### src/rtl/div_pkg.sv
// ---------------------------------------------------------------------------
// div_pkg
// Shared definitions for the sequential 8-bit by 4-bit unsigned divider:
// operand widths, the controller state encoding, the constants returned for
// a zero divisor and the round-half-up decision helper.
//
// Build option: define DIV_ROUND_EN to add the ROUND state and the
// round-half-up helper; the default build truncates.
// ---------------------------------------------------------------------------
package div_pkg;

    localparam int DIVIDEND_W = 8;
    localparam int DIVISOR_W  = 4;
    localparam int QUOT_W     = DIVIDEND_W;
    localparam int REM_W      = DIVISOR_W;

    // The partial remainder is one bit wider than the divisor so that the
    // shifted-in value (up to 2*divisor-1) never overflows before the compare.
    localparam int PREM_W     = DIVISOR_W + 1;

    // One quotient bit per CALC edge, so the step counter walks 0..7.
    localparam int                STEP_W    = 3;
    localparam logic [STEP_W-1:0] LAST_STEP = 3'd7;

    // Result presented when the divisor is zero (same in both builds).
    localparam logic [QUOT_W-1:0] ZERO_QUOT = 8'hFF;
    localparam logic [REM_W-1:0]  ZERO_REM  = 4'hF;

    typedef enum logic [1:0] {
        S_IDLE  = 2'd0,
        S_CALC  = 2'd1,
`ifdef DIV_ROUND_EN
        S_ROUND = 2'd2,
`endif
        S_DONE  = 2'd3
    } state_t;

`ifdef DIV_ROUND_EN
    // Round half up: bump the truncated quotient when the remainder is at
    // least half of the divisor, i.e. 2*rem >= divisor (compared at 5 bits).
    function automatic logic round_up(input logic [REM_W-1:0]     rem,
                                      input logic [DIVISOR_W-1:0] dvs);
        return ({rem, 1'b0} >= {1'b0, dvs});
    endfunction
`endif

endpackage : div_pkg

### src/rtl/div_step.sv
// ---------------------------------------------------------------------------
// div_step
// One combinational restoring-division step: shift the next dividend bit into
// the partial remainder, subtract the divisor if it fits, and report the
// resulting quotient bit.
//
// Ports
//   prem       in   5  partial remainder before this step (always < divisor)
//   bit_in     in   1  next dividend bit, MSB first
//   divisor    in   4  unsigned divisor (non-zero while stepping)
//   prem_next  out  5  partial remainder after this step
//   q_bit      out  1  quotient bit produced by this step
// ---------------------------------------------------------------------------
module div_step
    import div_pkg::*;
(
    input  logic [PREM_W-1:0]    prem,
    input  logic                 bit_in,
    input  logic [DIVISOR_W-1:0] divisor,
    output logic [PREM_W-1:0]    prem_next,
    output logic                 q_bit
);

    // Working width is one bit wider than the partial remainder so the shift
    // cannot lose the top bit before the trial subtraction.
    localparam int WORK_W = PREM_W + 1;

    logic [WORK_W-1:0] shifted;
    logic [WORK_W-1:0] dvs_wide;
    logic [WORK_W-1:0] sub_val;

    assign shifted  = {prem, bit_in};
    assign dvs_wide = {{(WORK_W-DIVISOR_W){1'b0}}, divisor};

    // Restoring step: subtract only when the divisor fits.
    assign q_bit    = (shifted >= dvs_wide);
    assign sub_val  = q_bit ? dvs_wide : '0;

    // The difference is below the divisor, so it fits the narrower width.
    assign prem_next = PREM_W'(shifted - sub_val);

endmodule : div_step

### src/rtl/seq_div8_4.sv
// ---------------------------------------------------------------------------
// seq_div8_4
// Sequential unsigned divider: 8-bit dividend / 4-bit divisor, restoring
// algorithm, one quotient bit per clock. A pair is accepted in IDLE, eight
// CALC cycles produce the truncated quotient and remainder, and the result is
// held in DONE until the consumer takes it. A zero divisor skips CALC and
// returns quotient 8'hFF, remainder 4'hF with div_zero set.
//
// Build option: define DIV_ROUND_EN to insert one ROUND cycle after CALC that
// rounds the quotient half up (remainder stays the truncating remainder).
//
// Ports
//   clk        in   1  clock, rising edge
//   rst        in   1  synchronous reset, active high
//   in_valid   in   1  dividend/divisor pair offered
//   in_ready   out  1  block idle and able to accept a pair
//   dividend   in   8  unsigned numerator
//   divisor    in   4  unsigned denominator
//   out_valid  out  1  result held on quotient/remainder/div_zero
//   out_ready  in   1  consumer takes the result
//   quotient   out  8  unsigned quotient (registered)
//   remainder  out  4  unsigned remainder (registered)
//   div_zero   out  1  result came from a zero divisor (registered)
// ---------------------------------------------------------------------------
module seq_div8_4
    import div_pkg::*;
(
    input  logic                  clk,
    input  logic                  rst,
    input  logic                  in_valid,
    output logic                  in_ready,
    input  logic [DIVIDEND_W-1:0] dividend,
    input  logic [DIVISOR_W-1:0]  divisor,
    output logic                  out_valid,
    input  logic                  out_ready,
    output logic [QUOT_W-1:0]     quotient,
    output logic [REM_W-1:0]      remainder,
    output logic                  div_zero
);

    state_t                state;
    logic [STEP_W-1:0]     step;

    // The dividend register doubles as the quotient register: each CALC edge
    // shifts the next dividend bit out of the MSB and the new quotient bit in
    // at the LSB, so after eight edges it holds the quotient.
    logic [DIVIDEND_W-1:0] dvd_q;
    logic [DIVISOR_W-1:0]  dvs_q;
    logic [PREM_W-1:0]     prem_q;

    logic [PREM_W-1:0]     prem_next;
    logic                  q_bit;
    logic [QUOT_W-1:0]     quot_next;

    div_step u_step (
        .prem      (prem_q),
        .bit_in    (dvd_q[DIVIDEND_W-1]),
        .divisor   (dvs_q),
        .prem_next (prem_next),
        .q_bit     (q_bit)
    );

    assign quot_next = {dvd_q[DIVIDEND_W-2:0], q_bit};

    // Handshake flags are decoded straight from the state register, so they
    // change only on clock edges.
    assign in_ready  = (state == S_IDLE);
    assign out_valid = (state == S_DONE);

    // NOTE: every register below is updated with non-blocking assignments so
    // all of them sample the pre-edge values; blocking assignments here would
    // let prem_q/dvd_q see half-updated neighbours within the same edge.
    always_ff @(posedge clk) begin
        if (rst) begin
            state     <= S_IDLE;
            step      <= '0;
            dvd_q     <= '0;
            dvs_q     <= '0;
            prem_q    <= '0;
            quotient  <= '0;
            remainder <= '0;
            div_zero  <= 1'b0;
        end else begin
            case (state)
                S_IDLE: begin
                    if (in_valid) begin
                        dvd_q  <= dividend;
                        dvs_q  <= divisor;
                        prem_q <= '0;
                        step   <= '0;
                        if (divisor == '0) begin
                            // Division by zero needs no stepping: publish the
                            // fixed saturation result on the next cycle.
                            quotient  <= ZERO_QUOT;
                            remainder <= ZERO_REM;
                            div_zero  <= 1'b1;
                            state     <= S_DONE;
                        end else begin
                            state <= S_CALC;
                        end
                    end
                end

                S_CALC: begin
                    dvd_q  <= quot_next;
                    prem_q <= prem_next;
                    step   <= step + 1'b1;
                    if (step == LAST_STEP) begin
                        // Last bit: the step result is already the final
                        // truncated quotient and remainder.
                        quotient  <= quot_next;
                        remainder <= prem_next[REM_W-1:0];
                        div_zero  <= 1'b0;
`ifdef DIV_ROUND_EN
                        state     <= S_ROUND;
`else
                        state     <= S_DONE;
`endif
                    end
                end

`ifdef DIV_ROUND_EN
                S_ROUND: begin
                    // The quotient never wraps: 255 only arises for a divisor
                    // of 1, whose remainder is always 0.
                    quotient <= quotient + {{(QUOT_W-1){1'b0}}, round_up(remainder, dvs_q)};
                    state    <= S_DONE;
                end
`endif

                S_DONE: begin
                    // Result stays frozen until the consumer takes it; a new
                    // pair can only be accepted from IDLE on a later edge.
                    if (out_ready) begin
                        state <= S_IDLE;
                    end
                end

                default: begin
                    state <= S_IDLE;
                end
            endcase
        end
    end

endmodule : seq_div8_4

### config.mk
export PLATFORM = asap7
export DESIGN_NAME = seq_div8_4
export DESIGN_NICKNAME = d
export VERILOG_FILES = /design/src/rtl/div_pkg.sv /design/src/rtl/div_step.sv /design/src/rtl/seq_div8_4.sv
export SDC_FILE = /design/constraint.sdc
export NUM_CORES = 1
export LEC_CHECK = 0
export BUFFER_PORTS_ARGS = -buffer_cell BUFx2_ASAP7_75t_R
export CORE_AREA = 1.2 1.2 8.5 8.7
export CORNER = BC
export CTS_CLUSTER_SIZE = 8
export DETAILED_ROUTE_END_ITERATION = 6
export DIE_AREA = 0 0 9.7 9.9
export PLACE_DENSITY = 0.74
export SYNTH_ARGS = -nofsm -noshare
export SYNTH_HDL_FRONTEND = slang
export SYNTH_SLANG_ARGS = --single-unit
### constraint.sdc
# times in ps, capacitances in fF
create_clock -name clk -period 283 [get_ports clk]
set_input_delay 14.15 -clock clk [delete_from_list [all_inputs] [get_ports clk]]
set_output_delay 14.15 -clock clk [all_outputs]
set_load 2 [all_outputs]
# After elaboration in Yosys (flattened, before gate mapping)
# Index checks and enable logic that the tools add are counted.
[totals] reg_bits=35 inputBits=16 out_inout_bits=15 elab_cells=49
[classes] n_mux=24 addsub=2 eq_ne=7 n_reduce_logical=7 magnitude_cmp=1
[op_table] operator="$mux 8" n=4
[op_table] operator="$pmux 8 s2" n=2
[op_table] operator="$mux 4" n=4
[op_table] operator="$pmux 5 s2" n=1
[op_table] operator="$mux 2" n=4
[op_table] operator="$pmux 4 s2" n=1
[op_table] operator="$ge 6x4->1" n=1
[op_table] operator="$pmux 2 s3" n=1
[op_table] operator="$pmux 3 s2" n=1
[op_table] operator="$mux 5" n=1
[op_table] operator="$sub 5x5->5" n=1
[op_table] operator="$logic_not 4->1" n=1
[op_table] operator="$ne 2x1->1 const B" n=2
[op_table] operator="$ne 2x2->1 const B" n=2
[op_table] operator="$reduce_and 2->1" n=2
[op_table] operator="$reduce_and 4->1" n=1
[op_table] operator="$add 3x1->3 const B" n=1
[op_table] operator="$eq 3x3->1 const B" n=1
[op_table] operator="$mux 1" n=3
[op_table] operator="$mux 3" n=1
[op_table] operator="$reduce_and 3->1" n=1
[op_table] operator="$eq 2x1->1 const B" n=1
[op_table] operator="$eq 2x2->1 const B" n=1
[op_table] operator="$logic_not 2->1" n=1
[op_table] operator="other kinds (2)" n=2

# Longest topological paths before layout
# Gate-level depths: netlist of the first run.
[depth] depth_word=5 depth_mapped=12 mapped_depth_nobuf=12

# By module
# A second synthesis of the first run with hierarchy kept.
[unflattened] hier_cells=229 area_unflattened_um2=27.964
[modules_own_cells] mod="seq_div8_4" seq_area_each_um2=10.206 cells_per_inst=186 area_each_um2=23.518 n_inst=1
[modules_own_cells] mod="div_step" seq_area_each_um2=0.000 cells_per_inst=43 area_each_um2=4.447 n_inst=1

# Worst setup path after synthesis of the first run
# OpenSTA, ideal clock, no wires.
[synth_path] path_kind="reg-to-reg" start="reg prem_q[1]" end="reg prem_q[4]" n_path_buf=0 setup_ps=13.8 setup_slack_ps=-3.2 path_stages_with_launch=12 t_arrival_ps=272.4 t_required_ps=269.2 path_cell_list="DFFHQNx1 XOR2x2 OR4x1 AND3x2 OR3x1 FAx1 INVx1 AO21x1 AO31x2 AO21x1 XNOR2x1 OAI22x1"
[synth_between] elab_chain_cells=4
[synth_rtl] item="from (decl)" line_no="seq_div8_4.sv:49" text="logic [PREM_W-1:0] prem_q;"
[synth_rtl] item="from (signal assigned)" line_no="seq_div8_4.sv:106" text="prem_q <= prem_next;"
[synth_rtl] item="$ge 6x4->1" line_no="div_step.sv:36" text="assign q_bit = (shifted >= dvs_wide);"
[synth_rtl] item="$mux 4" line_no="div_step.sv:37" text="assign sub_val = q_bit ? dvs_wide : '0;"
[synth_rtl] item="$sub 5x5->5 (*)" line_no="div_step.sv:40" text="assign prem_next = PREM_W'(shifted - sub_val);"
[synth_rtl] item="$pmux 5 s2 (*)" line_no="seq_div8_4.sv:84" text="case (state)"
# Every way passes the cells marked *; elsewhere a longest branch is shown, timed or not.
# A chain may end at the register's enable or synchronous reset.

# Worst setup path after layout of the first run
[layout_path] start="reg dvs_q[0]" end="reg prem_q[4]"
[layout_between] elab_chain_cells=4
[layout_rtl] item="from (decl)" line_no="seq_div8_4.sv:48" text="logic [DIVISOR_W-1:0] dvs_q;"
[layout_rtl] item="from (signal assigned)" line_no="seq_div8_4.sv:88" text="dvs_q <= divisor;"
[layout_rtl] item="$ge 6x4->1" line_no="div_step.sv:36"
[layout_rtl] item="$mux 4 (*)" line_no="div_step.sv:37"
[layout_rtl] item="$sub 5x5->5 (*)" line_no="div_step.sv:40"
[layout_rtl] item="$pmux 5 s2 (*)" line_no="seq_div8_4.sv:84"
# Marks and branches as above.

==> impl_metrics.env, run 1 <==
export IMPL_p_total_w=0.000504
export IMPL_slew_headroom=0.703
export IMPL_status="finished, final reports clean"
export IMPL_hold_depth=3
export IMPL_htreeDepth=2
export IMPL_grt_first_pass_wirelength_um=798
export IMPL_clockBufferDepth=2
export IMPL_peakVddDrop_mv=2.90
export IMPL_internal_power_w=0.000349
export IMPL_setup_viol=0
export IMPL_finalSetupTns_ps=0
export IMPL_yosys_cell_types_count=36
export IMPL_dp_hpwl_um=344
export IMPL_clk_pin_slew_ps=25
export IMPL_synth_area_sq_um=25.4
export IMPL_overflow=0
export IMPL_avgSynthCellArea_sq_um=0.129
export IMPL_drc_errors=0
export IMPL_async_flop_share=0
export IMPL_comb_power_share=0.310
export IMPL_die_width_um=9.70
export IMPL_endpoint_kind="flop"
export IMPL_first_global_vias=1765
export IMPL_fp_row_count=27
export IMPL_ys_flop_type="DFFHQNx1"
export IMPL_syn_nets=214
export IMPL_power_leakage_nw=17.9
export IMPL_final_common_cell="BUFx2"
export IMPL_cts_resized=0
export IMPL_tritoncts="done"
export IMPL_ys_seq_area_frac=0.402
export IMPL_wirelength_um=490
export IMPL_cap_violations=0
export IMPL_worstSetupPathType="flop to flop"
export IMPL_wire_per_inst_um=1.59
export IMPL_core_region_area_sq_um=52.8
export IMPL_synth_cells=196
export IMPL_die_area_sq_um=96.0
export IMPL_worstMarginPinSlew_ps=95.2
export IMPL_globalplace_congestion=0.484
export IMPL_clock_sinks=35
export IMPL_fin_skew_ps=3.58
export IMPL_cp_max_fo=3
export IMPL_hp_class="input port to flop"
export IMPL_swShare=0.307
export IMPL_switchingPower_w=0.000154
export IMPL_hold_viol=0
export IMPL_finalCritPeriodShare=0.964
export IMPL_netlist_area_leader_share=0.402
export IMPL_ios=31
export IMPL_antenna_cells=0
export IMPL_synth_top_area_cell="DFFHQNx1"
export IMPL_rsz0062_at_grt="false"
export IMPL_cp_start_kind="flop"
export IMPL_power_density_nw_per_um2=16000
export IMPL_dr_pass1_iters=2
export IMPL_cts_inserted_buffers=5
export IMPL_clockPowerShare=0.239
export IMPL_report_final_slew_viol_count=0
export IMPL_root_buffer="BUFx2"
export IMPL_seqPwrFrac=0.451
export IMPL_start_util=0.481
export IMPL_synth_warnings=1
export IMPL_layout_common_cells="BUFx2 (58), INVx1 (42), DFFHQNx1 (34)"
export IMPL_grt_start_max_net_pins=21
export IMPL_whs_ps=4.61
export IMPL_via_count=1905
export IMPL_fin_crit_ps=273
export IMPL_final_nets=271
export IMPL_syn_to_final_growth_pct=23.9
export IMPL_fillers=298
export IMPL_fmax_ghz=3.67
export IMPL_routed_via_density=6.19
export IMPL_die_h_um=9.90
export IMPL_synth_seq_cells=35
export IMPL_grt_util_all_layers=0.0640
export IMPL_clk_latency_ps=39
export IMPL_io_buffers=30
export IMPL_r2r_slack_ps=10
export IMPL_required_ps=310
export IMPL_worst_ep_arrival_time_ps=300
export IMPL_drive_gt1_frac=0.429
export IMPL_antenna_left=0
export IMPL_drt_iter0_drc=76
export IMPL_ff2ff_path_depth=12
export IMPL_synthTopCellsByArea="DFFHQNx1 (40%), INVx1 (7.2%), AO221x1 (6.3%), OA211x2 (6.0%), OR3x1 (3.8%)"
stage by stage:
step / area, sq um / util / worst slack, ps / std cells
final: 31.4 / 0.596 / 10.3 / 308
after global routing: 31.4 / 0.596 / 1.25 / 308
after CTS: 31.3 / 0.593 / 4.20 / 306
after detailed placement: 29.1 / 0.551 / 9.67 / 278
after global placement: 29.1 / 0.551 / 13.6 / 278
after floorplan: 25.4 / - / 1.87 / 196
critical path: stages (launching register included):
cell and delay (ps):
DFFHQNx1 45, INVx2 7, OA211x2 27, OR4x1 26, AND3x2 17, OR3x1 23, FAx1 30, INVx1 10
AO21x1 17, AO31x2 14, AO21x1 17, XNOR2x1 16, OAI22x1 11
cell type report:
class / count / area [sq um] / share of cell area
timing repair buffer: 59 / 4.42 / 0.141
multi-input combinational: 108 / 12.5 / 0.398
sequential: 35 / 10.2 / 0.325
clock buffer: 8 / 0.744 / 0.0237
tap: 54 / 1.57 / 0.0501
inverter: 44 / 1.95 / 0.0622
synth_stat cells (3+ instances only):
cell type  count
AOI21x1        4
OAI22x1        3
NOR2x1         6
OR4x1          3
AND2x2         7
AO221x1       11
OR3x1         11
BUFx2          7
OA211x2       13
DFFHQNx1      35
OA21x2         9
INVx1         42
NAND2x1        8
AO21x1         9
cells by family (layout without fill, tap and decap cells):
kind of cell	Yosys count	in the layout	share of synthesized area
AOI/OAI and AO/OA	59	59	0.292
xor gates and xnor gates	5	5	0.0328
adders and majority gates	3	3	0.0213
buffers and inverters	53	111	0.104
DFF	35	35	0.402
and+or+nand+nor	41	41	0.148
power groups by stage:
stage | registers (W) | clock network [W] | logic (W)
5_1_grt | 0.000228 | 0.000127 | 0.000164
3_5_place_dp | 0.000234 | 0 | 0.000147
6_report | 0.000227 | 0.000120 | 0.000156
2_1_floorplan | 0.000233 | 0 | 0.000117
4_1_cts | 0.000227 | 0.000120 | 0.000154
3_3_place_gp | 0.000234 | 0 | 0.000147
routing by layer:
| layer | track usage | wire length (um) |
|---|---|---|
| M7 | 0 | 0 |
| M6 | 0 | 0 |
| M5 | 0.0235 | 18 |
| M4 | 0.0238 | 44 |
| M3 | 0.124 | 233 |
| M2 | 0.140 | 193 |
path summary, 6_finish.rpt:
| kind | to | start |
|---|---|---|
| hold reg to reg | prem_q[4]$_SDFFE_PP0P_ | prem_q[4]$_SDFFE_PP0P_ |
| setup / recovery | prem_q[4]$_SDFFE_PP0P_ | dvs_q[0]$_SDFFE_PP0P_ |
| hold / removal | dvd_q[0]$_SDFFE_PP0P_ | dividend[0] |
| setup reg to reg | prem_q[4]$_SDFFE_PP0P_ | dvs_q[0]$_SDFFE_PP0P_ |
what timing repair did:
action	4_1_cts	5_1_grt
setup buffers	0	1
endpoints found under the setup margin	0	3
hold buffers	20	1
endpoints found under the hold margin	14	1
state kept, by name (all words and copies together), names as in the netlist:
register   flops
dvd_q          8
quotient       8
prem_q         5
dvs_q          4
remainder      4
step           3
state          2
div_zero       1
Note: power is estimated with default switching activity, not from simulation.
==> inputs of run 2 (changes only) <==
CTS_CLUSTER_DIAMETER = 5   (was not set)
PLACE_DENSITY = 0.71   (was 0.74)
clock period = 350 ps   (was 283 ps; I/O delays follow)
==> run 2 against run 1 <==
Compared with the run above:
- via count fell by 3.6%
- final cell count fell by 5.5%
- design area fell by 4.4%
- combinational power fell by 28%
- largest power group unchanged
- flip-flop and latch count did not move
- non-clock buffer count fell by 17
- critical path depth did not move
- register-to-register slack improved by 38 ps
==> impl_metrics.env, run 2 (synthesis results as in run 1) <==
export IMPL_status="finished, final reports clean"
export IMPL_finalSetupTns_ps=0
export IMPL_wirelength_um=468
export IMPL_fillers=281
export IMPL_via_count=1836
export IMPL_root_buffer="BUFx2"
export IMPL_core_region_area_sq_um=52.8
export IMPL_slew_headroom=0.701
export IMPL_cap_violations=0
export IMPL_routed_via_density=6.31
export IMPL_cts_inserted_buffers=5
export IMPL_clock_sinks=35
export IMPL_wire_per_inst_um=1.61
export IMPL_worstMarginPinSlew_ps=95.8
export IMPL_rsz0062_at_grt="false"
export IMPL_fin_crit_ps=302
export IMPL_fin_skew_ps=3.37
export IMPL_dpl_cell_count=271
export IMPL_die_area_sq_um=96.0
export IMPL_required_ps=376
export IMPL_cp_start_kind="flop"
export IMPL_drt_iter0_drc=19
export IMPL_worstSetupPathType="flop to flop"
export IMPL_fmax_ghz=3.32
export IMPL_layout_common_cells="BUFx2 (49), INVx1 (42), DFFHQNx1 (35)"
export IMPL_internal_power_w=0.000273
export IMPL_swShare=0.307
export IMPL_dr_pass1_iters=4
export IMPL_clk_latency_ps=39
export IMPL_drc_errors=0
export IMPL_ios=31
export IMPL_hp_class="input port to flop"
export IMPL_grt_first_pass_wirelength_um=761
export IMPL_cts_hold_fix_buffers=12
export IMPL_first_global_vias=1703
export IMPL_antenna_left=0
export IMPL_seqPwrFrac=0.469
export IMPL_reg_top3="dvd_q: 8 flops, quotient: 8 flops, prem_q: 5 flops"
export IMPL_finalCritPeriodShare=0.862
export IMPL_endpoint_kind="flop"
export IMPL_io_buffers=30
export IMPL_antenna_cells=0
export IMPL_hold_viol=0
export IMPL_die_h_um=9.90
export IMPL_peakVddDrop_mv=2.27
export IMPL_tritoncts="done"
export IMPL_die_width_um=9.70
export IMPL_final_core_util=0.570
export IMPL_grt_start_max_net_pins=21
export IMPL_grt_util_all_layers=0.0614
export IMPL_drive_gt1_frac=0.384
export IMPL_final_common_cell="BUFx2"
export IMPL_layout_cells_non_filler=291
export IMPL_clockPowerShare=0.244
export IMPL_setup_viol=0
export IMPL_power_density_nw_per_um2=13100
export IMPL_report_final_slew_viol_count=0
export IMPL_comb_power_share=0.287
export IMPL_globalplace_congestion=0.501
export IMPL_overflow=0
export IMPL_r2r_slack_ps=48
export IMPL_p_total_w=0.000395
export IMPL_start_util=0.481
export IMPL_htreeDepth=2
export IMPL_dp_hpwl_um=339
export IMPL_syn_to_final_growth_pct=18.5
export IMPL_clockBufferDepth=2
export IMPL_cts_resized=0
export IMPL_fp_row_count=27
export IMPL_power_leakage_nw=16.7
export IMPL_switchingPower_w=0.000121
export IMPL_final_nets=254
export IMPL_cp_max_fo=6
export IMPL_clk_pin_slew_ps=25
export IMPL_cts_setup_buffers=0
export IMPL_worst_ep_arrival_time_ps=328
[run 2: cell types whose count changed in the layout (fill, tap and decap cells not counted)]
cell,change
BUFx2,-9
BUFx3,-8
DFFHQNx1,+1
DFFHQNx2,-1
[run 2: layout make-up]
class,instances,area (sq um),share of cell area
clock buffers,8,0.744,0.0247
inverters,44,1.95,0.0650
multi-input cells,108,12.5,0.417
flip-flops and latches,35,10.2,0.339
well taps,54,1.57,0.0524
repair buffers,42,3.06,0.102
[run 2: power by group through the flow]
stage	logic (W)	clock network, W	registers, W
after floorplan	0.0000951	0	0.000189
after global placement	0.000110	0	0.000191
after detailed placement	0.000110	0	0.000191
after CTS	0.000113	0.0000970	0.000185
after global routing	0.000118	0.000102	0.000186
final	0.000113	0.0000964	0.000185
[run 2: final timing paths]
path                               start                endpoint  cells after the start
setup / recovery   dvs_q[0]$_SDFFE_PP0P_  prem_q[4]$_SDFFE_PP0P_                     12
hold / removal                       rst   state[1]$_SDFFE_PP0P_                      2
setup reg to reg   dvs_q[0]$_SDFFE_PP0P_  prem_q[4]$_SDFFE_PP0P_                     12
hold reg to reg   prem_q[4]$_SDFFE_PP0P_  prem_q[4]$_SDFFE_PP0P_                      1
[run 2: stage by stage]
| step | hold WS, ps | worst slack, ps | instance area, sq um |
|---|---|---|---|
| 4_1_cts | 0.406 | 50.4 | 30.1 |
| 6_report | 1.06 | 48.3 | 30.1 |
| 2_1_floorplan | 23.1 | 63.8 | 25.4 |
| 3_5_place_dp | 34.7 | 53.3 | 28.4 |
| 3_3_place_gp | 34.6 | 56.3 | 28.4 |
| 5_1_grt | 1.01 | 43.9 | 30.1 |
[run 2: critical path: stages (launching register included)]
cell	delay, ps
DFFHQNx1	48
INVx2	7
OA211x2	27
OR4x1	34
AND3x2	22
OR3x1	25
FAx1	34
INVx1	12
AO21x1	18
AO31x2	15
AO21x1	17
XNOR2x1	16
OAI22x1	11
[run 2: metal layers]
| metal | global-route usage | routed length, um |
|---|---|---|
| M2 | 0.130 | 179 |
| M4 | 0.0251 | 48 |
| M7 | 0 | 0 |
| M5 | 0.0253 | 19 |
| M6 | 0 | 0 |
| M3 | 0.120 | 221 |
